File: src/rtl/boot_pkg.sv
// Shared types for the boot loader: FSM state encoding and frame-length constants.
package boot_pkg;

    typedef enum logic [2:0] {
        LEN,
        DATA,
        SUM,
        RUN,
        ERROR
    } boot_state_t;

    // A length byte of zero encodes a full 256-byte payload.
    localparam logic [8:0] LEN_ZERO_MEANS = 9'd256;

endpackage

File: src/rtl/boot_bus_mux.sv
// Single-master select on the 8-bit memory bus: CPU when it owns the bus, loader otherwise.
// Purely combinational, zero latency; no backpressure.
module boot_bus_mux (
    input  logic       cpu_owns,
    input  logic [7:0] cpu_addr,
    input  logic [7:0] cpu_wdata,
    input  logic       cpu_we,
    input  logic [7:0] ldr_addr,
    input  logic [7:0] ldr_wdata,
    input  logic       ldr_we,
    output logic [7:0] mem_addr,
    output logic [7:0] mem_wdata,
    output logic       mem_we
);

    assign mem_addr  = cpu_owns ? cpu_addr  : ldr_addr;
    assign mem_wdata = cpu_owns ? cpu_wdata : ldr_wdata;
    assign mem_we    = cpu_owns ? cpu_we    : ldr_we;

endmodule

File: src/rtl/boot_loader.sv
// Boot loader: receives length/payload/checksum frame, writes program memory, then releases the CPU.
// Memory write in the same cycle as each payload handshake; rx_ready drops outside load states and on load_req.
module boot_loader
    import boot_pkg::*;
#(
    parameter bit SKIP_LOAD = 1'b0
) (
    input  logic       clk,
    input  logic       reset,
    input  logic       load_req,
    input  logic       rx_valid,
    input  logic [7:0] rx_data,
    output logic       rx_ready,
    output logic       cpu_reset,
    input  logic [7:0] cpu_addr,
    input  logic [7:0] cpu_wdata,
    input  logic       cpu_we,
    output logic [7:0] cpu_rdata,
    output logic [7:0] mem_addr,
    output logic [7:0] mem_wdata,
    output logic       mem_we,
    input  logic [7:0] mem_rdata,
    output logic       load_err,
    output logic       loading
);

    localparam boot_state_t RESET_STATE = SKIP_LOAD ? RUN : LEN;

    boot_state_t state_q, state_d;
    logic [8:0]  len_q, len_d;
    logic [8:0]  cnt_q, cnt_d;
    logic [7:0]  sum_q, sum_d;

    logic        acc;
    logic        cpu_owns;
    logic        ldr_we;

    always_ff @(posedge clk) begin
        if (reset) begin
            state_q <= RESET_STATE;
            len_q   <= '0;
            cnt_q   <= '0;
            sum_q   <= '0;
        end else begin
            state_q <= state_d;
            len_q   <= len_d;
            cnt_q   <= cnt_d;
            sum_q   <= sum_d;
        end
    end

    // load_req wins over any byte offered in the same cycle; rx_ready is already low then.
    always_comb begin
        state_d = state_q;
        len_d   = len_q;
        cnt_d   = cnt_q;
        sum_d   = sum_q;
        if (load_req) begin
            state_d = LEN;
        end else if (acc) begin
            case (state_q)
                LEN: begin
                    len_d   = (rx_data == 8'd0) ? LEN_ZERO_MEANS : {1'b0, rx_data};
                    cnt_d   = '0;
                    sum_d   = '0;
                    state_d = DATA;
                end
                DATA: begin
                    sum_d = sum_q + rx_data;
                    cnt_d = cnt_q + 9'd1;
                    if (cnt_q + 9'd1 == len_q) begin
                        state_d = SUM;
                    end
                end
                SUM: begin
                    state_d = (rx_data == sum_q) ? RUN : ERROR;
                end
                default: begin
                end
            endcase
        end
    end

    always_comb begin
        loading  = 1'b0;
        load_err = 1'b0;
        cpu_owns = 1'b0;
        case (state_q)
            LEN, DATA, SUM: loading  = 1'b1;
            RUN:            cpu_owns = 1'b1;
            ERROR:          load_err = 1'b1;
            default: begin
            end
        endcase
    end

    assign rx_ready  = loading & ~load_req;
    assign acc       = rx_valid & rx_ready;
    assign ldr_we    = (state_q == DATA) & acc;
    assign cpu_reset = ~cpu_owns;
    assign cpu_rdata = mem_rdata;

    boot_bus_mux u_bus_mux (
        .cpu_owns  (cpu_owns),
        .cpu_addr  (cpu_addr),
        .cpu_wdata (cpu_wdata),
        .cpu_we    (cpu_we),
        .ldr_addr  (cnt_q[7:0]),
        .ldr_wdata (rx_data),
        .ldr_we    (ldr_we),
        .mem_addr  (mem_addr),
        .mem_wdata (mem_wdata),
        .mem_we    (mem_we)
    );

endmodule

File: config.mk
export PLATFORM = asap7
export DESIGN_NAME = boot_loader
export DESIGN_NICKNAME = d
export VERILOG_FILES = /design/src/rtl/boot_pkg.sv /design/src/rtl/boot_bus_mux.sv /design/src/rtl/boot_loader.sv
export SDC_FILE = /design/constraint.sdc
export NUM_CORES = 1
export LEC_CHECK = 0
export BUFFER_PORTS_ARGS = -buffer_cell BUFx2_ASAP7_75t_R
export CAP_MARGIN = 25
export CELL_PAD_IN_SITES_DETAIL_PLACEMENT = 0
export CELL_PAD_IN_SITES_GLOBAL_PLACEMENT = 1
export CORE_MARGIN = 2
export CORE_UTILIZATION = 42
export CORNER = TC
export CTS_BUF_LIST = BUFx4_ASAP7_75t_R BUFx8_ASAP7_75t_R BUFx16f_ASAP7_75t_R
export DETAILED_ROUTE_END_ITERATION = 7
export GPL_TIMING_DRIVEN = 1
export PLACE_DENSITY = 0.88
export SYNTH_ARGS = -nofsm -noshare
export SYNTH_HDL_FRONTEND = slang
export SYNTH_SLANG_ARGS = --single-unit
export TNS_END_PERCENT = 100
File: constraint.sdc
# times in ps, capacitances in fF
create_clock -name clk -period 440 [get_ports clk]
set_clock_uncertainty 5 [all_clocks]
set_input_delay 44 -clock clk [delete_from_list [all_inputs] [get_ports clk]]
set_output_delay 44 -clock clk [all_outputs]
set_load 2 [all_outputs]
==> results.yml, run 1 <==
run_status:
  outcome: "complete, no violations"
placement:
  gp_congestion: 0.573
  post-place-ws_ps: 65.0
  portBuffers: 49
  place_hpwl_microns: 591
sta:
  rsz0062_at_grt: "false"
  slew_headroom_pct: 55.7
  slew_viol_final: 0
  fmax_mhz: 2660
  setup_viol: 0
  finalCritPeriodShare_pct: 85.6
  fin_ws_ps: 63.4
  hold_violations: 0
  min_period_ps: 377
  fin_setup_tns_ps: 0
  tightestPinTransition_ps: 142
critical_path:
  crit_arrival_ps: 328
  critPathCaptureType: "output port"
  crit_type: "flop to output port"
  critical_path.max_fanout: 15
  reg2reg_to: "sum_q[6]$_SDFFE_PP0P_"
  reg2reg_depth: 11
  rrSetupSlack_ps: 69
  reg2reg_from: "sum_q[0]$_SDFFE_PP0P_"
  worstPathRequired_ps: 391
  critPathLaunchType: "flop"
clock_network:
  clockBufferDepth: 2
  clk_pin_slew_ps: 21
  cts_sinks: 29
  cts_hold_buf: 0
  postCtsSetupBuffers: 0
  cts_resized: 0
  cts_max_level: 2
  clock_latency_ps: 55
  numCtsBuffers: 5
  cts_tree: "done"
  clock-root-buffer: "BUFx4"
power:
  ir_drop_uv: 1080
  total_power_uw: 168
  leakage_uw: 0.0340
  power_density_nw_per_um2: 4410
route:
  dr.pass1.iters: 2
  wl_microns: 783
  routedWlPerCell_microns: 2.08
  postRouteAntennaNets: 0
  vias: 2669
  drt_iter0_drc: 64
  routed_via_density: 7.10
  drc: 0
synthesis:
  yosysWarnings: 1
  synthesis.area_sq_um: 33.9
  synth_seq_cells: 29
  synth_ff_type: "DFFHQNx1"
  async_flop_share_pct: 0
  syn-num-nets: 320
  syn_inst: 280
  avgSynthCellArea_sq_um: 0.121
  seq_area_frac_synth_pct: 24.9
  synth_cell_types: 35
hold_path:
  worstHoldStart: "load_req"
  whs_path_depth: 3
  whs_endpoint: "state_q[2]$_SDFFE_PP0P_"
  hold_path.class: "input pin to flop"
die:
  fp.dieW_microns: 13.0
  rows: 32
  die_area_sq_um: 169
  boundaryPins: 66
  initial_core_util_pct: 44.0
  core_sq_um: 77.0
  die_y_microns: 13.0
global_route:
  track_usage_pct: 5.56
  grt_remaining_overflow: 0
  grt_pass1_vias: 2450
  grt_pass1_wl_mm: 1.21
  grt_max_degree: 20
final_layout:
  mostFrequentLayoutCells: "BUFx2 (49), AND3x1 (30), DFFHQNx1 (29)"
  nets: 351
  layout_commonest_cell: "BUFx2"
  diodes: 0
  layout-drive-gt1-share_pct: 39.4
  area_growth_pct: 12.2
job:
  maxCapViolations: 0
## worst max-delay path: stages, from the launching register on
cell      delay, ps
DFFHQNx1         80
BUFx3            44
AND2x2           36
INVx1            53
AO21x1           33
BUFx2            22
## kinds of logic (layout without fill, tap and decap cells)
group	after synthesis	in the layout	synth area share [%]
compound gates	64	64	20.8
xor+xnor	25	25	12.0
fa+ha+maj	8	8	3.74
buf+inv	53	85	9.98
flops	29	29	24.9
simple gates	101	101	28.6
## through the flow
step | area [sq um] | hold slack, ps | utilization, % | std cells
global placement | 37.3 | 57.6 | 48.5 | 368
finish | 38.0 | 17.4 | 49.4 | 376
detailed placement | 37.3 | 58.1 | 48.5 | 368
floorplan | 33.9 | 53.3 | - | 280
CTS | 38.0 | 16.9 | 49.4 | 376
global route | 38.0 | 17.2 | 49.4 | 376
## registers in the layout, summed over array words and instances, names as in the netlist
signal / cells
cnt_q: 9
len_q: 9
sum_q: 8
state_q: 3
## synth_stat cells, types with 3 or more instances
cell type / instances / area [sq um]
OR2x2: 5 / 0.437
NOR2x1: 15 / 1.31
XNOR2x2: 19 / 3.05
OR4x1: 4 / 0.408
BUFx6f: 3 / 0.437
INVx1: 25 / 1.09
OA21x2: 10 / 1.02
NAND2x1: 15 / 1.31
OAI21x1: 4 / 0.467
AND3x1: 30 / 2.62
OR5x1: 5 / 0.583
OA211x2: 8 / 0.933
AO21x1: 24 / 2.10
AOI21x1: 8 / 0.933
OR3x1: 10 / 0.875
BUFx2: 23 / 1.68
MAJx2: 5 / 0.656
XNOR2x1: 4 / 0.700
AND2x2: 9 / 0.787
FAx1: 3 / 0.612
OAI22x1: 3 / 0.437
DFFHQNx1: 29 / 8.46
## worst max path at each step
stage,from,to,slack (ps),cells past startpoint
final,state_q[2]$_SDFFE_PP0P_,mem_wdata[4],63,5
after detailed placement,sum_q[0]$_SDFFE_PP0P_,sum_q[6]$_SDFFE_PP0P_,65,11
after CTS,state_q[2]$_SDFFE_PP0P_,mem_wdata[4],60,5
after floorplan,sum_q[0]$_SDFFE_PP0P_,sum_q[6]$_SDFFE_PP0P_,76,11
after global placement,rx_data[0],sum_q[6]$_SDFFE_PP0P_,69,11
after global routing,state_q[2]$_SDFFE_PP0P_,mem_wdata[4],47,5
## where the power goes
part | switching, uW | internal (uW)
sequential | 2.30 | 80.3
clock | 28.4 | 25.6
combinational | 14.9 | 16.2
total | 45.6 | 122
## per-layer routing
| layer | vias to the layer above | GRT usage (%) | wire length [microns] |
|---|---|---|---|
| M1 | 1005 | - | - |
| M2 | 1440 | 11.8 | 299 |
| M3 | 162 | 10.8 | 351 |
| M4 | 62 | 2.24 | 80 |
| M5 | 0 | 2.27 | 52 |
| M6 | 0 | 0 | 0 |
| M7 | - | 0 | 0 |
## final cells by class
class / instances / area, sq um
Clock buffer: 6 / 0.612
Multi-Input combinational cell: 198 / 22.1
Timing Repair Buffer: 52 / 3.83
Inverter: 25 / 1.09
Clock inverter: 2 / 0.117
Sequential cell: 29 / 8.46
Tap cell: 64 / 1.87
Fill cell: 421 / 38.9
No activity file was read; power rests on OpenSTA's default activity.
==> run 2, diff against run 1 <==
--- a/config.mk
+++ b/config.mk
@@ -10,12 +10,12 @@
 export CELL_PAD_IN_SITES_DETAIL_PLACEMENT = 0
 export CELL_PAD_IN_SITES_GLOBAL_PLACEMENT = 1
 export CORE_MARGIN = 2
-export CORE_UTILIZATION = 42
+export CORE_UTILIZATION = 30
 export CORNER = TC
 export CTS_BUF_LIST = BUFx4_ASAP7_75t_R BUFx8_ASAP7_75t_R BUFx16f_ASAP7_75t_R
 export DETAILED_ROUTE_END_ITERATION = 7
 export GPL_TIMING_DRIVEN = 1
-export PLACE_DENSITY = 0.88
+export PLACE_DENSITY = 0.69
 export SYNTH_ARGS = -nofsm -noshare
 export SYNTH_HDL_FRONTEND = slang
 export SYNTH_SLANG_ARGS = --single-unit
==> run 2 against run 1 <==
Net effect:
- global-route usage fell by 0.84 points
- sequential share of layout area fell by 0.33 points
- utilization fell by 14 points
- worst setup slack improved by 1.5 ps
- flip-flop and latch count did not move
- sequential power barely moved
==> results.yml, run 2 (synthesis results as in run 1) <==
final_layout:
  num-fill-cells: 515
  layout-drive-gt1-share_pct: 39.4
  area_growth_pct: 13.9
  reg_top3: "cnt_q (9), len_q (9), sum_q (8)"
  diodes: 0
  final_cells: 388
  design_area_sq_um: 38.6
  mostFrequentLayoutCells: "BUFx2 (49), AND3x1 (30), DFFHQNx1 (29)"
  nets: 351
  layout_commonest_cell: "BUFx2"
  final_util_pct: 35.7
clock_network:
  cts_hold_buf: 0
  postCtsSetupBuffers: 0
  numCtsBuffers: 5
  clk_pin_slew_ps: 21
  clockBufferDepth: 2
  cts_max_level: 2
  cts_tree: "done"
  cts_resized: 0
  cts_sinks: 29
  clock-root-buffer: "BUFx4"
  clock_latency_ps: 56
critical_path:
  crit_arrival_ps: 326
  rrSetupSlack_ps: 68
  worstPathRequired_ps: 391
  critical_path.max_fanout: 15
  critPathLaunchType: "flop"
  crit_type: "flop to output port"
  reg2reg_depth: 11
  reg2reg_from: "sum_q[0]$_SDFFE_PP0P_"
  reg2reg_to: "sum_q[6]$_SDFFE_PP0P_"
  critPathCaptureType: "output port"
sta:
  fmax_mhz: 2670
  rsz0062_at_grt: "false"
  slew_headroom_pct: 56.5
  slew_viol_final: 0
  fin_setup_tns_ps: 0
  finalCritPeriodShare_pct: 85.2
  setup_viol: 0
  tightestPinTransition_ps: 139
  hold_violations: 0
  holdWs_ps: 18.8
  min_period_ps: 375
route:
  routedWlPerCell_microns: 2.11
  dr_wl_m3_microns: 388
  drt_iter0_drc: 29
  dr.pass1.iters: 2
  wl_m4_microns: 61
  wl_microns: 820
  m2Wirelength_microns: 335
  routed_via_density: 6.61
  postRouteAntennaNets: 0
  drc: 0
  vias: 2564
run_status:
  outcome: "complete, no violations"
hold_path:
  whs_endpoint: "state_q[2]$_SDFFE_PP0P_"
  whs_path_depth: 3
  worstHoldStart: "load_req"
  hold_path.class: "input pin to flop"
global_route:
  grt_max_degree: 20
  grt_remaining_overflow: 0
  grt_pass1_vias: 2430
  track_usage_pct: 4.71
  grt_pass1_wl_mm: 1.29
die:
  die_y_microns: 14.6
  initial_core_util_pct: 31.4
  core_sq_um: 108
  boundaryPins: 66
  die_area_sq_um: 214
  fp.dieW_microns: 14.6
  rows: 38
placement:
  portBuffers: 49
  gp_congestion: 0.521
  place_hpwl_microns: 622
  place_area_sq_um: 37.7
  dp.cells: 380
job:
  maxCapViolations: 0
power:
  leakage_uw: 0.0344
  power_density_nw_per_um2: 4690
  ir_drop_uv: 1230
-- run 2: per-stage QoR --
step	setup WS (ps)	total power, uW
floorplan	76.3	110
global placement	67.6	117
detailed placement	63.0	117
CTS	59.9	183
global route	45.4	186
finish	64.9	181
-- run 2: worst max-delay path by stage --
stage / start / to
2_1_floorplan: sum_q[0]$_SDFFE_PP0P_ / sum_q[6]$_SDFFE_PP0P_
3_3_place_gp: sum_q[0]$_SDFFE_PP0P_ / sum_q[6]$_SDFFE_PP0P_
3_5_place_dp: sum_q[0]$_SDFFE_PP0P_ / sum_q[6]$_SDFFE_PP0P_
4_1_cts: state_q[0]$_SDFFE_PP0P_ / mem_wdata[1]
5_1_grt: state_q[0]$_SDFFE_PP0P_ / mem_wdata[3]
6_report: state_q[0]$_SDFFE_PP0P_ / mem_wdata[1]
-- run 2: layout make-up --
type | count | area [sq um] | area share, %
multi-input cells | 198 | 22.1 | 57.1
flip-flops and latches | 29 | 8.46 | 21.9
repair buffers | 52 | 3.83 | 9.93
well taps | 76 | 2.22 | 5.74
inverters | 25 | 1.09 | 2.83
clock buffers | 6 | 0.831 | 2.15
clock inverters | 2 | 0.117 | 0.302
-- run 2: worst max-delay path, stage by stage (launching register included) --
cell and delay, ps:
DFFHQNx1 90, NOR2x1 29, AND2x2 34, INVx1 56, AO21x1 37, BUFx2 23
-- run 2: layer usage --
metal,part of all wire (%),track usage [%]
M7,0,0
M6,0,0.0570
M5,4.0,1.38
M4,7.4,1.71
M3,47,9.13
M2,41,10.7
-- run 2: power by group --
| part | internal (uW) | leakage [uW] | switching, uW |
|---|---|---|---|
| logic | 16.2 | 0.0268 | 14.8 |
| clock network | 37.0 | 0.00121 | 30.5 |
| registers | 80.2 | 0.00640 | 2.30 |
| total | 133 | 0.0344 | 47.7 |
==> run 3, diff against run 2 <==
--- a/config.mk
+++ b/config.mk
@@ -5,6 +5,7 @@
 export SDC_FILE = /design/constraint.sdc
 export NUM_CORES = 1
 export LEC_CHECK = 0
+export ABC_AREA = 1
 export BUFFER_PORTS_ARGS = -buffer_cell BUFx2_ASAP7_75t_R
 export CAP_MARGIN = 25
 export CELL_PAD_IN_SITES_DETAIL_PLACEMENT = 0
==> run 3 against run 2 <==
Net effect:
- non-clock buffer count fell by 2
- design area rose by 3.4%
- worst setup slack improved by 25 ps
==> results.yml, run 3 <==
run_status:
  outcome: "complete, no violations"
clock_network:
  cts_resized: 0
  clockBufferDepth: 2
  cts_hold_buf: 0
  cts_max_level: 2
  cts_tree: "done"
  clock-root-buffer: "BUFx4"
  cts_sinks: 29
  postCtsSetupBuffers: 0
  numCtsBuffers: 5
  clock_latency_ps: 54
  clk_pin_slew_ps: 20
critical_path:
  critPathCaptureType: "output port"
  crit_type: "flop to output port"
  worstPathRequired_ps: 391
  slowest_stage: "DFFHQNx1"
  reg2reg_depth: 11
  critPathLaunchType: "flop"
  critical_path.max_fanout: 34
  cpPeakStageDelay_ps: 76
  crit_arrival_ps: 302
  worstPathCellList: "INVx1 -> AND3x1 -> BUFx6f -> NOR2x1 -> AO21x1 -> BUFx2"
global_route:
  grt_max_degree: 35
  grt_pass1_vias: 2348
  grt_remaining_overflow: 0
  track_usage_pct: 4.16
  grt_pass1_wl_mm: 1.16
sta:
  fmax_mhz: 2850
  slew_viol_final: 0
  fin_setup_tns_ps: 0
  slew_headroom_pct: 50.6
  rsz0062_at_grt: "false"
  finalCritPeriodShare_pct: 79.7
  fin_ws_ps: 89.5
  holdWs_ps: 4.10
  tightestPinTransition_ps: 158
  min_period_ps: 351
  hold_violations: 0
  setup_viol: 0
synthesis:
  synthXorXnorAreaFrac_pct: 5.56
  synth_compound_area_share_pct: 26.1
  synth_ff_type: "DFFHQNx1"
  synth_cell_types: 31
  syn-num-nets: 351
  synth_area_leader_cell: "DFFHQNx1"
  synth_largest_type_area_fraction_pct: 24.4
  netlist_top_cells_area: "DFFHQNx1 (24%), NOR2x1 (9.3%), NAND2x1 (7.6%)"
  seq_area_frac_synth_pct: 24.4
  synthTopCellsByCount: "INVx1 (50), NOR2x1 (37), NAND2x1 (30)"
  syn_inst: 311
  synthesis.area_sq_um: 34.6
  synth-simple-area-share_pct: 30.7
  synth_seq_cells: 29
  post-synth-top-count-cell: "INVx1"
  async_flop_share_pct: 0
  avgSynthCellArea_sq_um: 0.111
  synth_comb_area_leader: "simple AND/OR/NAND/NOR gates"
  synth-adder-area-share_pct: 1.77
  yosysWarnings: 1
die:
  boundaryPins: 66
  core_sq_um: 113
  die_y_microns: 14.7
  rows: 39
  die_area_sq_um: 217
  initial_core_util_pct: 30.8
  fp.dieW_microns: 14.7
power:
  sequentialPowerShare_pct: 46.0
  p_clk_share_pct: 36.4
  swShare_pct: 26.5
  power_frac_comb_pct: 17.6
  p_int_uw: 131
  netSwitchingPower_uw: 47.4
  ir_drop_uv: 1080
  power_density_nw_per_um2: 4480
  leakage_uw: 0.0352
final_layout:
  layout_commonest_cell: "INVx1"
  area_growth_pct: 15.3
  final_cells: 426
  diodes: 0
  mostFrequentLayoutCells: "INVx1 (50), BUFx2 (49), NOR2x1 (37)"
  nets: 387
  reg_top3: "cnt_q (9), len_q (9), sum_q (8)"
  layout-drive-gt1-share_pct: 33.0
hold_path:
  hold_path.class: "input pin to flop"
  whs_path_depth: 2
job:
  maxCapViolations: 0
route:
  wl_microns: 728
  routed_via_density: 5.81
  postRouteAntennaNets: 0
  vias: 2475
  m2Wirelength_microns: 296
  dr.pass1.iters: 2
  drt_iter0_drc: 28
  drc: 0
  dr_wl_m3_microns: 336
  wl_m4_microns: 56
  routedWlPerCell_microns: 1.71
placement:
  dp.cells: 418
  portBuffers: 49
  gp_congestion: 0.516
  post-place-ws_ps: 68.4
  place_hpwl_microns: 587
## run 3: changes by cell type after synthesis, moves of 6 or more
cell,previous run,this run
NAND2x1,15,30
OAI21x1,4,15
OR3x1,10,2
INVx1,25,50
XNOR2x2,19,2
NOR2x1,15,37
OA211x2,8,1
NAND3x1,0,6
OA21x2,10,16
XOR2x2,2,10
AND2x2,9,18
AND3x1,30,6
## run 3: cell families (layout without fill, tap and decap cells)
family | after synthesis | after routing
AOI/OAI and AO/OA | 83 | 83
xor gates and xnor gates | 12 | 12
adders and majority gates | 3 | 3
buffers and inverters | 74 | 111
DFF | 29 | 29
and+or+nand+nor | 110 | 110
## run 3: stage by stage
| step | total power, uW | cell area (sq um) | utilization, % |
|---|---|---|---|
| 5_1_grt | 185 | 39.9 | 35.5 |
| 3_5_place_dp | 117 | 39.0 | 34.7 |
| 4_1_cts | 181 | 39.9 | 35.5 |
| 3_3_place_gp | 117 | 39.0 | 34.7 |
| 2_1_floorplan | 110 | 34.6 | - |
| 6_report | 179 | 39.9 | 35.5 |
## run 3: worst max-delay path: cells and delay by family (launching register included)
kind,cells,cell delay [ps]
AOI/OAI and AO/OA,1,24
buffers and inverters,3,88
DFF,1,76
and+or+nand+nor,2,51
## run 3: layer usage
metal	track usage (%)	part of all wire, %	up-vias
M7	0	0	-
M5	1.63	5.2	2
M3	7.95	46	103
M1	-	-	1049
M6	0.0283	0	0
M4	1.49	7.7	45
M2	9.25	41	1276
## run 3: final cells by class
type | instances | area (sq um)
multi-input combinational | 208 | 22.2
fill | 583 | 72.7
clock inverter | 1 | 0.0583
sequential | 29 | 8.46
tap | 78 | 2.27
clock buffer | 7 | 0.860
inverter | 53 | 2.36
timing repair buffer | 50 | 3.72
## run 3: final timing paths
| path | from | to | slack [ps] |
|---|---|---|---|
| setup / recovery | state_q[0]$_SDFFE_PP0P_ | mem_addr[1] | 89 |
| hold / removal | reset | sum_q[6]$_SDFFE_PP0P_ | 4 |
| setup reg to reg | sum_q[0]$_SDFFE_PP0P_ | sum_q[6]$_SDFFE_PP0P_ | 94 |
| hold reg to reg | len_q[1]$_SDFFE_PP0P_ | len_q[1]$_SDFFE_PP0P_ | 51 |
## run 3: power groups by stage
stage	Combinational [uW]	Clock [uW]	Sequential, uW
3_5_place_dp	31.8	0	85.3
5_1_grt	33.4	69.2	82.2
4_1_cts	31.9	66.5	82.2
2_1_floorplan	25.4	0	84.9
6_report	31.5	65.1	82.2
3_3_place_gp	31.7	0	85.3
